==> src/rtl/cnn_layer_seq_pkg.sv <==
// Shared definitions for the CNN layer sequencer: state encoding, memory-select
// codes and the step-ordering helpers used by the top-level FSM.
package cnn_layer_seq_pkg;

    typedef enum logic [2:0] {
        StIdle = 3'd0,
        StConv = 3'd1,
        StPool = 3'd2,
        StFlat = 3'd3,
        StDone = 3'd4,
        StErr  = 3'd5
    } state_e;

    // Memory-select codes, also used by the convolution and max-pool engines.
    localparam logic [2:0] CselNone = 3'b000;
    localparam logic [2:0] CselL0K0 = 3'b001;
    localparam logic [2:0] CselL0K1 = 3'b010;
    localparam logic [2:0] CselL1K0 = 3'b011;
    localparam logic [2:0] CselL1K1 = 3'b100;
    localparam logic [2:0] CselL2   = 3'b101;

    localparam int unsigned WdWidth = 16;

    typedef struct packed {
        state_e state;
        logic   kernel;
    } step_t;

    // Step that follows 'cur' once its done pulse has been accepted.
    function automatic step_t next_step(step_t cur, int unsigned num_kernels);
        step_t nxt;
        nxt.state  = StIdle;
        nxt.kernel = 1'b0;
        case (cur.state)
            StConv: begin
                if (num_kernels > 1 && !cur.kernel) begin
                    nxt.state  = StConv;
                    nxt.kernel = 1'b1;
                end else begin
                    nxt.state = StPool;
                end
            end
            StPool: begin
                if (num_kernels > 1 && !cur.kernel) begin
                    nxt.state  = StPool;
                    nxt.kernel = 1'b1;
                end else begin
                    nxt.state = StFlat;
                end
            end
            StFlat:  nxt.state = StDone;
            default: nxt.state = StIdle;
        endcase
        return nxt;
    endfunction

    // Memory select presented while in step 's'.
    function automatic logic [2:0] csel_code(step_t s);
        logic [2:0] code;
        case (s.state)
            StConv:  code = s.kernel ? CselL0K1 : CselL0K0;
            StPool:  code = s.kernel ? CselL1K1 : CselL1K0;
            StFlat:  code = CselL2;
            default: code = CselNone;
        endcase
        return code;
    endfunction

endpackage

==> src/rtl/step_watchdog.sv <==
// Step watchdog: counts cycles spent waiting for a step-done pulse and flags
// expiry when the count reaches TIMEOUT. TIMEOUT of zero disables it.
module step_watchdog
    import cnn_layer_seq_pkg::*;
#(
    parameter logic [WdWidth-1:0] TIMEOUT = '0
) (
    input  logic clk,
    input  logic reset,
    input  logic clr,
    input  logic en,
    output logic expired
);

    logic [WdWidth-1:0] cnt_q;

    // Wait counter: cleared on step entry, saturating increment while waiting.
    always_ff @(posedge clk) begin
        if (reset) begin
            cnt_q <= '0;
        end else if (clr) begin
            cnt_q <= '0;
        end else if (en && (cnt_q != {WdWidth{1'b1}})) begin
            cnt_q <= cnt_q + 1'b1;
        end
    end

    // Expiry decode, consumed by the sequencer's next-state logic.
    always_comb begin
        expired = (TIMEOUT != '0) && (cnt_q == TIMEOUT);
    end

endmodule

==> src/rtl/cnn_layer_seq.sv <==
// CNN layer sequencer: walks conv/pool steps per kernel, then flatten, issuing
// one-cycle start pulses and waiting for matching done pulses. A watchdog moves
// the sequencer into a sticky error state if a step never completes.
module cnn_layer_seq
    import cnn_layer_seq_pkg::*;
#(
    parameter int unsigned        NUM_KERNELS = 2,
    parameter logic [WdWidth-1:0] TIMEOUT     = 16'd0
) (
    input  logic       clk,
    input  logic       reset,
    input  logic       ready,
    output logic       busy,
    output logic       conv_start,
    input  logic       conv_done,
    output logic       pool_start,
    input  logic       pool_done,
    output logic       flat_start,
    input  logic       flat_done,
    output logic       kernel_sel,
    output logic [2:0] csel,
    output logic       err
);

    state_e     state_q;
    logic       kernel_q;
    logic       busy_q;
    logic       err_q;
    logic [2:0] csel_q;
    logic       conv_start_q;
    logic       pool_start_q;
    logic       flat_start_q;

    logic  in_step;
    logic  start_any;
    logic  done_match;
    logic  done_accept;
    logic  begin_job;
    logic  step_enter;
    logic  wd_expired;
    step_t cur;
    step_t nxt;

    // Decode which done pulse is relevant and whether it is accepted; a done in
    // the start-pulse cycle belongs to no step yet and is dropped.
    always_comb begin
        in_step    = (state_q == StConv) || (state_q == StPool) || (state_q == StFlat);
        start_any  = conv_start_q | pool_start_q | flat_start_q;
        done_match = 1'b0;
        case (state_q)
            StConv:  done_match = conv_done;
            StPool:  done_match = pool_done;
            StFlat:  done_match = flat_done;
            default: done_match = 1'b0;
        endcase
        done_accept = in_step && !start_any && done_match;
        begin_job   = (state_q == StIdle) && ready;
        step_enter  = begin_job || done_accept;
    end

    // Next step selection; an accepted done takes priority over watchdog expiry.
    always_comb begin
        cur.state  = state_q;
        cur.kernel = kernel_q;
        nxt        = cur;
        if (begin_job) begin
            nxt.state  = StConv;
            nxt.kernel = 1'b0;
        end else if (done_accept) begin
            nxt = next_step(cur, NUM_KERNELS);
        end else if (in_step && wd_expired) begin
            nxt.state  = StErr;
            nxt.kernel = 1'b0;
        end else if (state_q == StDone) begin
            nxt.state  = StIdle;
            nxt.kernel = 1'b0;
        end
    end

    // Sequencer state and registered outputs, all derived from the next step.
    always_ff @(posedge clk) begin
        if (reset) begin
            state_q      <= StIdle;
            kernel_q     <= 1'b0;
            busy_q       <= 1'b0;
            err_q        <= 1'b0;
            csel_q       <= CselNone;
            conv_start_q <= 1'b0;
            pool_start_q <= 1'b0;
            flat_start_q <= 1'b0;
        end else begin
            state_q      <= nxt.state;
            kernel_q     <= nxt.kernel;
            busy_q       <= (nxt.state == StConv) || (nxt.state == StPool) ||
                            (nxt.state == StFlat) || (nxt.state == StDone);
            err_q        <= (nxt.state == StErr);
            csel_q       <= csel_code(nxt);
            conv_start_q <= step_enter && (nxt.state == StConv);
            pool_start_q <= step_enter && (nxt.state == StPool);
            flat_start_q <= step_enter && (nxt.state == StFlat);
        end
    end

    step_watchdog #(
        .TIMEOUT (TIMEOUT)
    ) u_step_watchdog (
        .clk     (clk),
        .reset   (reset),
        .clr     (step_enter),
        .en      (in_step),
        .expired (wd_expired)
    );

    assign busy       = busy_q;
    assign err        = err_q;
    assign csel       = csel_q;
    assign kernel_sel = kernel_q;
    assign conv_start = conv_start_q;
    assign pool_start = pool_start_q;
    assign flat_start = flat_start_q;

endmodule

==> config.mk <==
export PLATFORM = ihp-sg13g2
export DESIGN_NAME = cnn_layer_seq
export DESIGN_NICKNAME = d
export VERILOG_FILES = /design/src/rtl/cnn_layer_seq_pkg.sv /design/src/rtl/step_watchdog.sv /design/src/rtl/cnn_layer_seq.sv
export SDC_FILE = /design/constraint.sdc
export NUM_CORES = 1
export LEC_CHECK = 0
export ABC_AREA = 1
export BUFFER_PORTS_ARGS = -buffer_cell sg13g2_buf_4
export CORE_AREA = 18 18 81 84
export CTS_CLUSTER_SIZE = 7
export DETAILED_ROUTE_END_ITERATION = 8
export DIE_AREA = 0 0 99 102
export MAX_ROUTING_LAYER = Metal4
export PLACE_DENSITY_LB_ADDON = 0.25
export SLEW_MARGIN = 40
export SYNTH_ARGS = -nofsm -noshare
export SYNTH_HDL_FRONTEND = slang
export SYNTH_HIERARCHICAL = 1
export SYNTH_SLANG_ARGS = --single-unit
export TNS_END_PERCENT = 10
==> constraint.sdc <==
create_clock -name clk -period 1.6 [get_ports clk]
set_input_delay 0.08 -clock clk [delete_from_list [all_inputs] [get_ports clk]]
set_output_delay 0.08 -clock clk [all_outputs]
set_load 0.05 [all_outputs]
== Word level (Yosys, flattened, before mapping) ==
Index checks and enable logic that the tools add are counted.

* Mux-type cells: 12
* Reduce and logical (&&, ||, !) cells: 15
* Equal/unequal tests: 9
* Bitwise gates (word level): 2

{| class="wikitable"
|+ Operators by type and width
! kind !! count
|-
| case mux 3 bit (3 select lines) || 2
|-
| == test 3 x 2 -> 1 bit (second input constant) || 4
|-
| two-way mux 4 bit || 3
|-
| == test 3 bit (second input constant) || 3
|-
| == test 3 x 1 -> 1 bit (second input constant) || 2
|-
| logical AND 1 bit || 6
|-
| logical OR 1 bit || 6
|-
| two-way mux 2 bit || 2
|-
| logical NOT 3 bit || 1
|-
| two-way mux 1 bit || 3
|-
| two-way mux 3 bit || 1
|-
| case mux 1 bit (3 select lines) || 1
|-
| bitwise OR 1 bit || 2
|-
| OR reduction 2 bit || 1
|-
| logical NOT 1 bit || 1
|}

* Bits in registers: 12
* Word-level logic and storage cells: 46
* Output and inout port bits: 9

== Logic depth before layout (Yosys ltp) ==
Gate-level depths: netlist (run 1).

* Depth in word-level cells: 11
* Gate-level depth with buffers: 12
* Gate-level depth less buffers: 12

== Cells and area by module ==
The synthesis (run 1) kept the hierarchy.

{| class="wikitable"
|+ Modules (own cells, without submodules)
! module !! sequential area each (sq um) !! instances !! area an instance (sq um) !! cells each
|-
| cnn_layer_seq || 587.9 || 1 || 1230.1 || 87
|-
| step_watchdog || 0.0 || 1 || 14.5 || 2
|}

== Worst setup path after synthesis (run 1) ==
OpenSTA, ideal clock, no wires.

* Path type: register -> register
* Start point: register conv_start_q, in the netlist conv_start
* End point: register csel_q[1], in the netlist csel[1]
* Slack: 0.410 ns
* Data required time: 1.481 ns
* Setup time: 0.119 ns
* Clock period less this slack: 1.190 ns
* Arrival time: 1.071 ns
* Cell stages (with the launch flop): 10
* Cells stage by stage: dfrbpq_1 -> nor3_1 -> nand2_2 -> nand2_1 -> nand2_2 -> nor2_2 -> nand2_2 -> nand2_1 -> nand2_2 -> nor2_2

* Longest elaborated chain between the ends: 9

{| class="wikitable"
|+ RTL lines
! what !! line !! text
|-
| start: declaration || cnn_layer_seq.sv:30 || <nowiki>logic conv_start_q;</nowiki>
|-
| start signal: assignment || cnn_layer_seq.sv:98 || <nowiki>conv_start_q <= step_enter && (nxt.state == StConv);</nowiki>
|-
| bitwise OR 1 bit * (2 in series) || cnn_layer_seq.sv:48 || <nowiki>start_any = conv_start_q | pool_start_q | flat_start_q;</nowiki>
|-
| logical NOT 1 bit * || cnn_layer_seq.sv:56 || <nowiki>done_accept = in_step && !start_any && done_match;</nowiki>
|-
| logical AND 1 bit * (2 in series) || cnn_layer_seq.sv:56 ||
|-
| two-way mux 4 bit * || cnn_layer_seq.sv:69 || <nowiki>end else if (done_accept) begin</nowiki>
|-
| two-way mux 4 bit * || cnn_layer_seq.sv:66 || <nowiki>if (begin_job) begin</nowiki>
|-
| == test 3 x 2 -> 1 bit (tied with other cells) || cnn_layer_seq_pkg.sv:60 || <nowiki>case (s.state)</nowiki>
|-
| case mux 3 bit (3 select lines) * || cnn_layer_seq_pkg.sv:60 ||
|-
| end signal: assignment || cnn_layer_seq.sv:87 || <nowiki>csel_q <= CselNone;</nowiki>
|-
| end signal: assignment || cnn_layer_seq.sv:97 || <nowiki>csel_q <= csel_code(nxt);</nowiki>
|-
| end: declaration || cnn_layer_seq.sv:29 || <nowiki>logic [2:0] csel_q;</nowiki>
|}

Every way passes the cells marked *; elsewhere a longest branch is shown, timed or not.
A chain may end at the register's enable or synchronous reset.

== Final worst setup path (run 1) ==
* Start point: register state_q[1]
* End point: register csel_q[0], in the netlist csel[0]

* Longest elaborated chain between the ends: 9

{| class="wikitable"
|+ RTL lines
! what !! line !! text
|-
| start: declaration || cnn_layer_seq.sv:25 || <nowiki>state_e state_q;</nowiki>
|-
| start signal: assignment || cnn_layer_seq.sv:83 || <nowiki>state_q <= StIdle;</nowiki>
|-
| start signal: assignment || cnn_layer_seq.sv:92 || <nowiki>state_q <= nxt.state;</nowiki>
|-
| == test 3 x 1 -> 1 bit or == test 3 x 2 -> 1 bit (tied branches) || cnn_layer_seq_pkg.sv:34, cnn_layer_seq.sv:47, cnn_layer_seq.sv:50 ||
|-
| logical OR 1 bit (2 in series) || cnn_layer_seq.sv:47 || <nowiki>in_step = (state_q == StConv) || (state_q == StPool) || (state_q == StFlat);</nowiki>
|-
| logical AND 1 bit (2 in series) || cnn_layer_seq.sv:56 ||
|-
| two-way mux 4 bit || cnn_layer_seq.sv:69 ||
|-
| two-way mux 4 bit * || cnn_layer_seq.sv:66 ||
|-
| == test 3 x 2 -> 1 bit (tied with other cells) || cnn_layer_seq_pkg.sv:60 ||
|-
| case mux 3 bit (3 select lines) * || cnn_layer_seq_pkg.sv:60 ||
|}

Marks and branches as above.

==> flow_metrics.env, run 1 <==
export IMPL_status="completed"
export IMPL_first_pass_iters=4
export IMPL_drv_fanout=0
export IMPL_h_tree_depth=1
export IMPL_ys_warn_count=4
export IMPL_p_per_area_nw_per_um2=421
export IMPL_syn_inst=88
export IMPL_fin_crit_ns=1.28
export IMPL_clock_skew_ns=0.00449
export IMPL_syn_to_final_growth_pct=23.2
export IMPL_nets=123
export IMPL_clk_pin_slew_ns=0.07
export IMPL_grt_max_degree=9
export IMPL_wl_per_cell_um=17.4
export IMPL_crit_fanout=8
export IMPL_cts_tree="built"
export IMPL_vias=583
export IMPL_overflow=0
export IMPL_viasPerCell=5.07
export IMPL_timing_hold_ws_ns=0.0540
export IMPL_multi_input_area_sq_um=548
export IMPL_cts_root_buf="buf_2"
export IMPL_drtIter0Drc=19
export IMPL_setup_viol=0
export IMPL_ant_nets=0
export IMPL_placementRows=17
export IMPL_num_antenna_cells=0
export IMPL_track_usage_pct=4.20
export IMPL_fillers=268
export IMPL_dr_wl_metal4_um=21
export IMPL_hold_buffers=0
export IMPL_core_area_sq_um=4010
export IMPL_finalWirelength_mm=2.00
export IMPL_gp_congestion=0.558
export IMPL_drc=0
export IMPL_worstPathArrival_ns=1.33
export IMPL_hold_viol=0
export IMPL_p_total_mw=0.642
export IMPL_cp_required_ns=1.64
export IMPL_io_pins=15
export IMPL_dp_hpwl_mm=1.69
export IMPL_cts_buffer_depth=2
export IMPL_fin_crit_sh_pct=80.1
export IMPL_start_util_pct=30.9
export IMPL_peakVddDrop_v=0.00292
export IMPL_wl_metal2_mm=1.25
export IMPL_regArea_sq_um=588
export IMPL_cts_sink_count=12
export IMPL_max_freq_mhz=780
export IMPL_taps=0
export IMPL_drv_cap=0
export IMPL_fp_dieW_um=99
export IMPL_post_cts_resize_count=0
export IMPL_portBuffers=14
export IMPL_grt_pass1_wl_mm=3.36
export IMPL_antenna_found_initial=0
export IMPL_p_leak_nw=161
export IMPL_start_kind="register"
export IMPL_wl_metal3_um=732
export IMPL_reg2reg_slack_ns=0.32
export IMPL_cts_setup_buffers=0
export IMPL_worst_pin_slew_ns=0.340
export IMPL_drive_gt1_share_pct=25.2
export IMPL_crit_type="register to register"
export IMPL_avgSynthCellArea_sq_um=14.1
export IMPL_hold_class="input port to register"
export IMPL_cts_buffers=3
export IMPL_grt_pass1_vias=572
export IMPL_rsz0062_at_grt="no"
export IMPL_slew_viol_final=0
export IMPL_die_area_sq_um=10100
export IMPL_die_h_um=102
export IMPL_cp_end_kind="register"
export IMPL_syn_area_sq_um=1240
export IMPL_fin_setup_tns_ns=0
export IMPL_clk_latency_ns=0.17
export IMPL_relSlewSlack_pct=86.4
## report_power, final
part	switching, mW	total, mW	internal (mW)
registers	0.00569	0.430	0.424
logic	0.0754	0.115	0.0395
clock network	0.0599	0.0977	0.0376
## final timing paths
check	startpoint	to	depth (start not counted)
max	state_q[1]$_SDFF_PP0_	csel[0]$_SDFF_PP0_	9
min	reset	state_q[0]$_SDFF_PP0_	2
max reg2reg	state_q[1]$_SDFF_PP0_	csel[0]$_SDFF_PP0_	9
min reg2reg	flat_start$_SDFF_PP0_	busy$_SDFF_PP0_	3
## metrics by stage
step	cells	util, %	instance area (sq um)	setup slack (ns)
final	115	38.0	1520	0.318
after global routing	115	38.0	1520	0.144
after CTS	115	38.0	1520	0.310
after detailed placement	112	37.3	1500	0.344
after global placement	112	37.3	1500	0.364
after floorplan	99	-	1320	0.410
## per-layer routing
| metal | vias to the layer above | share of wire (%) | GRT usage (%) |
|---|---|---|---|
| Metal5 | - | 0 | - |
| Metal4 | 0 | 1.0 | 0 |
| Metal3 | 6 | 37 | 3.98 |
| Metal2 | 247 | 62 | 8.70 |
| Metal1 | 330 | - | - |
## registers in the layout, indices dropped and copies added, names as in the netlist
signal	cells
busy	1
err	1
kernel_sel	1
conv_start	1
csel	3
flat_start	1
pool_start	1
state_q	3
## cell usage in the layout, fill, tap and decap left out, drive strengths merged
master   n
inv     10
nand3    9
o21ai    3
a22oi    1
tiehi   12
dfrbpq  12
tielo    1
nand2   20
and2     1
nor2    15
nor2b    1
buf     18
and3     1
nor3     6
a21oi    5
## final cells by class
cell class / count / share of cell area [%]
flip-flops and latches: 12 / 38.6
multi-input cells: 62 / 36.0
inverters: 10 / 3.69
repair buffers: 15 / 13.8
tie cells: 13 / 6.19
clock buffers: 3 / 1.79
## critical path: stages, from the launching register on
cell and delay [ns]:
dfrbpq_1 0.20, buf_1 0.13, nand3_1 0.07, nand3_1 0.19, nand2_2 0.10, nand2_1 0.08
nor2b_2 0.12, a21oi_1 0.09, nand2_2 0.10, a21oi_1 0.08
Power figures use the tool's default switching activity.
==> run 2, diff against run 1 <==
- clock period: 1.6 -> 1.2 ns (I/O delays scaled with it)
==> run 2 against run 1 <==
  * Clock-buffer cell count unchanged
  * Critical path type unchanged
  * Setup slack lost 0.34 ns
  * Core utilization increased by 2.9 points
  * Cell count up 9.6%
  * Via count grew 8.4%
  * The run now ends with setup timing unresolved
==> flow_metrics.env, run 2 (same netlist as run 1, synthesis figures left out) <==
export IMPL_fin_setup_tns_ns=-0.0248
export IMPL_max_freq_mhz=817
export IMPL_num_antenna_cells=0
export IMPL_critPathMaxStageDelay_ns=0.23
export IMPL_clk_pin_slew_ns=0.07
export IMPL_grt_pass1_vias=672
export IMPL_crit_fanout=5
export IMPL_power_frac_comb_pct=20.1
export IMPL_drtIter0Drc=49
export IMPL_timing_hold_ws_ns=0.0397
export IMPL_placed_cells=120
export IMPL_setup_ws_ns=-0.0233
export IMPL_antenna_found_initial=0
export IMPL_fp_dieW_um=99
export IMPL_worst_pin_slew_ns=0.191
export IMPL_whs_path_depth=2
export IMPL_swShare_pct=22.3
export IMPL_grt_pass1_wl_mm=3.60
export IMPL_placed_area_sq_um=1560
export IMPL_dr_wl_metal4_um=56
export IMPL_pre_cts_slack_ns=-0.0868
export IMPL_final_cell_mix="nand2_1, buf_4, tiehi"
export IMPL_cp_end_kind="register"
export IMPL_wl_per_cell_um=17.0
export IMPL_die_area_sq_um=10100
export IMPL_violations="setup timing"
export IMPL_fin_area_sq_um=1640
export IMPL_p_leak_nw=157
export IMPL_crit_family="simple AND/OR/NAND/NOR gates"
export IMPL_clkPwrFrac_pct=14.5
export IMPL_drc=0
export IMPL_clock_skew_ns=0.00627
export IMPL_wl_metal3_um=790
export IMPL_cts_buffer_depth=2
export IMPL_cts_sink_count=12
export IMPL_hold_buffers=0
export IMPL_first_pass_iters=4
export IMPL_io_pins=15
export IMPL_fin_crit_sh_pct=102
export IMPL_hold_end="state_q[1]$_SDFF_PP0_"
export IMPL_seqPwrFrac_pct=65.5
export IMPL_status="finished with violations"
export IMPL_cts_root_buf="buf_2"
export IMPL_drv_fanout=0
export IMPL_crit_cells=10
export IMPL_fin_util_pct=40.9
export IMPL_hold_class="input port to register"
export IMPL_final_cell_count_no_fill=126
export IMPL_path_buf_inv=1
export IMPL_portBuffers=14
export IMPL_slowest_stage="dfrbpq_2"
export IMPL_gp_congestion=0.556
export IMPL_clk_latency_ns=0.17
export IMPL_r2r_end="csel[1]$_SDFF_PP0_"
export IMPL_drv_cap=0
export IMPL_track_usage_pct=4.45
export IMPL_placementRows=17
export IMPL_rsz0062_at_grt="yes"
export IMPL_hp_start="reset"
export IMPL_reg2reg_slack_ns=-0.02
export IMPL_power_switching_mw=0.197
export IMPL_worstPathArrival_ns=1.27
export IMPL_finalWirelength_mm=2.14
export IMPL_start_util_pct=30.9
export IMPL_setup_viol=2
export IMPL_viasPerCell=5.02
export IMPL_start_kind="register"
export IMPL_slew_viol_final=0
export IMPL_internal_power_mw=0.685
export IMPL_vias=632
export IMPL_overflow=0
export IMPL_p_per_area_nw_per_um2=538
export IMPL_cts_tree="built"
export IMPL_grt_max_degree=7
export IMPL_core_area_sq_um=4010
export IMPL_syn_to_final_growth_pct=32.4
export IMPL_reg2reg_from="state_q[0]$_SDFF_PP0_"
export IMPL_nets=134
export IMPL_drive_gt1_share_pct=31.7
export IMPL_wl_metal2_mm=1.30
export IMPL_crit_type="register to register"
export IMPL_peakVddDrop_v=0.00389
export IMPL_crit_chain="nor2_2 -> nand3_1 -> nand3_1 -> buf_2 -> a21oi_1 -> nor2_2 -> nand3_1 -> nand2_1 -> nand2_2 -> nor2_2"
export IMPL_cp_required_ns=1.25
export IMPL_p_total_mw=0.882
export IMPL_startpoint="state_q[0]$_SDFF_PP0_"
export IMPL_taps=0
export IMPL_cts_buffers=3
export IMPL_dp_hpwl_mm=1.73
export IMPL_fin_crit_ns=1.22
export IMPL_hold_viol=0
export IMPL_r2r_cells=10
export IMPL_relSlewSlack_pct=92.4
export IMPL_h_tree_depth=1
export IMPL_ant_nets=0
export IMPL_die_h_um=102
[run 2: cell types whose count changed in the layout (fill, tap and decap cells not counted), moves of 2 or more]
| cell | before | now |
|---|---|---|
| buf_2 | 3 | 5 |
| nor2_2 | 4 | 7 |
| nor2_1 | 11 | 8 |
| dfrbpq_1 | 12 | 9 |
| dfrbpq_2 | 0 | 3 |
| buf_1 | 1 | 10 |
[run 2: timing repair]
| action | 4_1_cts | 5_1_grt |
|---|---|---|
| cloned | 0 | 0 |
| setup buffers | 1 | 2 |
| pin swaps | 2 | 5 |
| endpoints found under the setup margin | 8 | 8 |
| gates resized for setup | 8 | 2 |
[run 2: worst max path at each step]
stage | end | slack [ns]
CTS | csel[1]$_SDFF_PP0_ | -0.01
finish | csel[1]$_SDFF_PP0_ | -0.02
global placement | csel[0]$_SDFF_PP0_ | -0.06
detailed placement | csel[0]$_SDFF_PP0_ | -0.09
global route | csel[1]$_SDFF_PP0_ | -0.14
floorplan | csel[1]$_SDFF_PP0_ | 0.01
[run 2: final cells by class]
| type | count | area, sq um |
|---|---|---|
| Tie cell | 13 | 94.3 |
| Timing Repair Buffer | 26 | 294 |
| Clock buffer | 3 | 27.2 |
| Sequential cell | 12 | 593 |
| Fill cell | 257 | 2370 |
| Inverter | 10 | 61.7 |
| Multi-Input combinational cell | 62 | 568 |
[run 2: power groups by stage]
| stage | logic (mW) | registers [mW] | clock network [mW] |
|---|---|---|---|
| final | 0.177 | 0.577 | 0.127 |
| after global placement | 0.161 | 0.584 | 0 |
| after CTS | 0.171 | 0.576 | 0.133 |
| after floorplan | 0.0804 | 0.609 | 0 |
| after global routing | 0.197 | 0.578 | 0.148 |
| after detailed placement | 0.163 | 0.584 | 0 |
[run 2: per-layer routing]
layer	global-route usage, %	share of wire [%]
Metal2	8.98	60
Metal4	0	2.6
Metal5	-	0
Metal3	4.38	37
==> run 3, diff against run 2 <==
- SYNTH_HIERARCHICAL: 1 -> not set
==> run 3 against run 2 <==
  * The run still ends with setup timing unresolved
  * Die area stayed put
  * Design area is 4.3% higher
  * Core utilization is 1.8 points higher
  * Non-clock buffer count is 13 higher
  * Maximum frequency is 1.6% lower
  * Sequential share of layout area is 1.4 points lower
  * Total power is 0.70% lower
  * Critical endpoint unchanged
==> flow_metrics.env, run 3 <==
export IMPL_synth_area_leader_cell="dfrbpq_1"
export IMPL_rsz0062_at_grt="yes"
export IMPL_path_buf_inv=3
export IMPL_cts_root_buf="buf_2"
export IMPL_die_h_um=102
export IMPL_syn_area_sq_um=1180
export IMPL_first_pass_iters=4
export IMPL_track_usage_pct=4.59
export IMPL_viasPerCell=4.56
export IMPL_num_antenna_cells=0
export IMPL_drtIter0Drc=37
export IMPL_power_switching_mw=0.187
export IMPL_die_area_sq_um=10100
export IMPL_status="finished with violations"
export IMPL_final_common_cell="buf_1"
export IMPL_violations="setup timing"
export IMPL_fp_dieW_um=99
export IMPL_cts_tree="built"
export IMPL_core_area_sq_um=4010
export IMPL_p_leak_nw=151
export IMPL_dp_hpwl_mm=1.75
export IMPL_clk_latency_ns=0.17
export IMPL_ys_warn_count=1
export IMPL_critPathMaxStageDelay_ns=0.24
export IMPL_drv_fanout=0
export IMPL_fin_util_pct=42.6
export IMPL_p_per_area_nw_per_um2=512
export IMPL_h_tree_depth=1
export IMPL_crit_chain="inv_4 -> nand2b_2 -> nor4_2 -> nand2_2 -> buf_2 -> nand2_2 -> nand3_1 -> buf_1 -> nand2_2 -> nand2_2 -> nor2_2"
export IMPL_crit_type="register to register"
export IMPL_nets=139
export IMPL_seqPwrFrac_pct=65.3
export IMPL_avgSynthCellArea_sq_um=15.2
export IMPL_cts_buffer_depth=2
export IMPL_overflow=0
export IMPL_setup_viol=4
export IMPL_netlist_area_leader_share_pct=49.6
export IMPL_drive_gt1_share_pct=32.6
export IMPL_cts_sink_count=12
export IMPL_portBuffers=14
export IMPL_setup_ws_ns=-0.0437
export IMPL_cp_required_ns=1.25
export IMPL_grt_pass1_wl_mm=3.62
export IMPL_start_util_pct=29.5
export IMPL_clk_pin_slew_ns=0.07
export IMPL_taps=0
export IMPL_finalWirelength_mm=2.14
export IMPL_worstPathArrival_ns=1.30
export IMPL_drc=0
export IMPL_start_kind="register"
export IMPL_synthFlopType="dfrbpq_1"
export IMPL_ys_types=19
export IMPL_fin_crit_ns=1.24
export IMPL_syn_to_final_growth_pct=44.3
export IMPL_hold_class="input port to register"
export IMPL_io_pins=15
export IMPL_peakVddDrop_v=0.00328
export IMPL_cts_buffers=3
export IMPL_critPathMostFrequentCell="nand2_2"
export IMPL_timing_hold_ws_ns=0.0344
export IMPL_crit_fanout=6
export IMPL_ant_nets=0
export IMPL_grt_pass1_vias=660
export IMPL_grt_max_degree=8
export IMPL_ys_top_cells_by_count="dfrbpq_1, nand2_1, nand3_1, nor2_1, nand2_2"
export IMPL_drv_cap=0
export IMPL_clkPwrFrac_pct=16.3
export IMPL_vias=602
export IMPL_clock_skew_ns=0.00569
export IMPL_syn_inst=78
export IMPL_slowest_stage="dfrbpq_2"
export IMPL_final_cell_mix="buf_1, buf_4, tiehi"
export IMPL_synth_top_cells_by_area="dfrbpq_1, nand3_1, nand2_1"
export IMPL_crit_family="simple AND/OR/NAND/NOR gates"
export IMPL_cp_end_kind="register"
export IMPL_worst_pin_slew_ns=0.228
export IMPL_swShare_pct=21.4
export IMPL_antenna_found_initial=0
export IMPL_hold_viol=0
export IMPL_max_freq_mhz=804
export IMPL_synth_ff_latch_count=12
export IMPL_gp_congestion=0.573
export IMPL_internal_power_mw=0.688
export IMPL_fin_crit_sh_pct=104
export IMPL_wl_per_cell_um=16.2
export IMPL_relSlewSlack_pct=90.9
export IMPL_ys_seq_area_share_pct=49.6
export IMPL_power_frac_comb_pct=18.4
export IMPL_hold_buffers=0
export IMPL_slew_viol_final=0
export IMPL_placementRows=17
run 3: cell count changes in the layout (fill, tap and decap cells not counted), sizes merged, moves of 2 or more:
cell / delta
a21oi: -2
nor2: -2
buf: +14
inv: -2
nor3: -4
run 3: final timing paths:
| kind | start | endpoint | slack [ns] | cells past startpoint |
|---|---|---|---|---|
| setup / recovery | state_q[2]$_SDFF_PP0_ | csel[1]$_SDFF_PP0_ | -0.04 | 11 |
| hold / removal | reset | kernel_sel$_SDFF_PP0_ | 0.03 | 2 |
| setup reg to reg | state_q[2]$_SDFF_PP0_ | csel[1]$_SDFF_PP0_ | -0.04 | 11 |
| hold reg to reg | pool_start$_SDFF_PP0_ | state_q[2]$_SDFF_PP0_ | 0.55 | 5 |
run 3: stage by stage:
step | cells | cell area [sq um] | setup TNS [ns] | total power [mW] | setup slack (ns)
final | 132 | 1710 | -0.0565 | 0.876 | -0.0437
after global routing | 132 | 1710 | -1.14 | 0.918 | -0.175
after CTS | 132 | 1690 | -0.0189 | 0.883 | -0.0189
after detailed placement | 122 | 1610 | -0.185 | 0.739 | -0.0630
after global placement | 122 | 1610 | -0.167 | 0.737 | -0.0554
after floorplan | 89 | 1270 | 0 | 0.673 | 0.0254
run 3: cells by family after synthesis:
kind of cell	Yosys count	synth area share, %
and+or+nand+nor	49	38.7
DFF	12	49.6
AOI/OAI and AO/OA	8	6.43
buffers and inverters	8	4.59
other	1	0.613
run 3: final cells by class:
class                   count  area [sq um]
fillers                   263          2300
repair buffers             39           386
clock buffers               4          34.5
flip-flops and latches     12           595
tie cells                  12          87.1
inverters                   8          56.2
multi-input cells          57           550
run 3: layer usage:
layer / global-route usage (%) / up-vias / routed length [um]
Metal1: - / 360 / -
Metal2: 9.07 / 240 / 1270
Metal3: 4.68 / 2 / 859
Metal4: 0 / 0 / 5
Metal5: - / - / 0
run 3: power groups by stage:
stage / logic (mW) / registers, mW / clock network, mW
after floorplan: 0.0691 / 0.604 / 0
after global placement: 0.156 / 0.581 / 0
after detailed placement: 0.157 / 0.582 / 0
after CTS: 0.160 / 0.571 / 0.151
after global routing: 0.179 / 0.571 / 0.168
final: 0.161 / 0.572 / 0.143
run 3: repair_timing:
action,CTS,global route
resized for setup,4,5
pin swaps,3,3
hold endpoints to repair,0,0
setup buffers,6,0
endpoints found under the setup margin,8,9
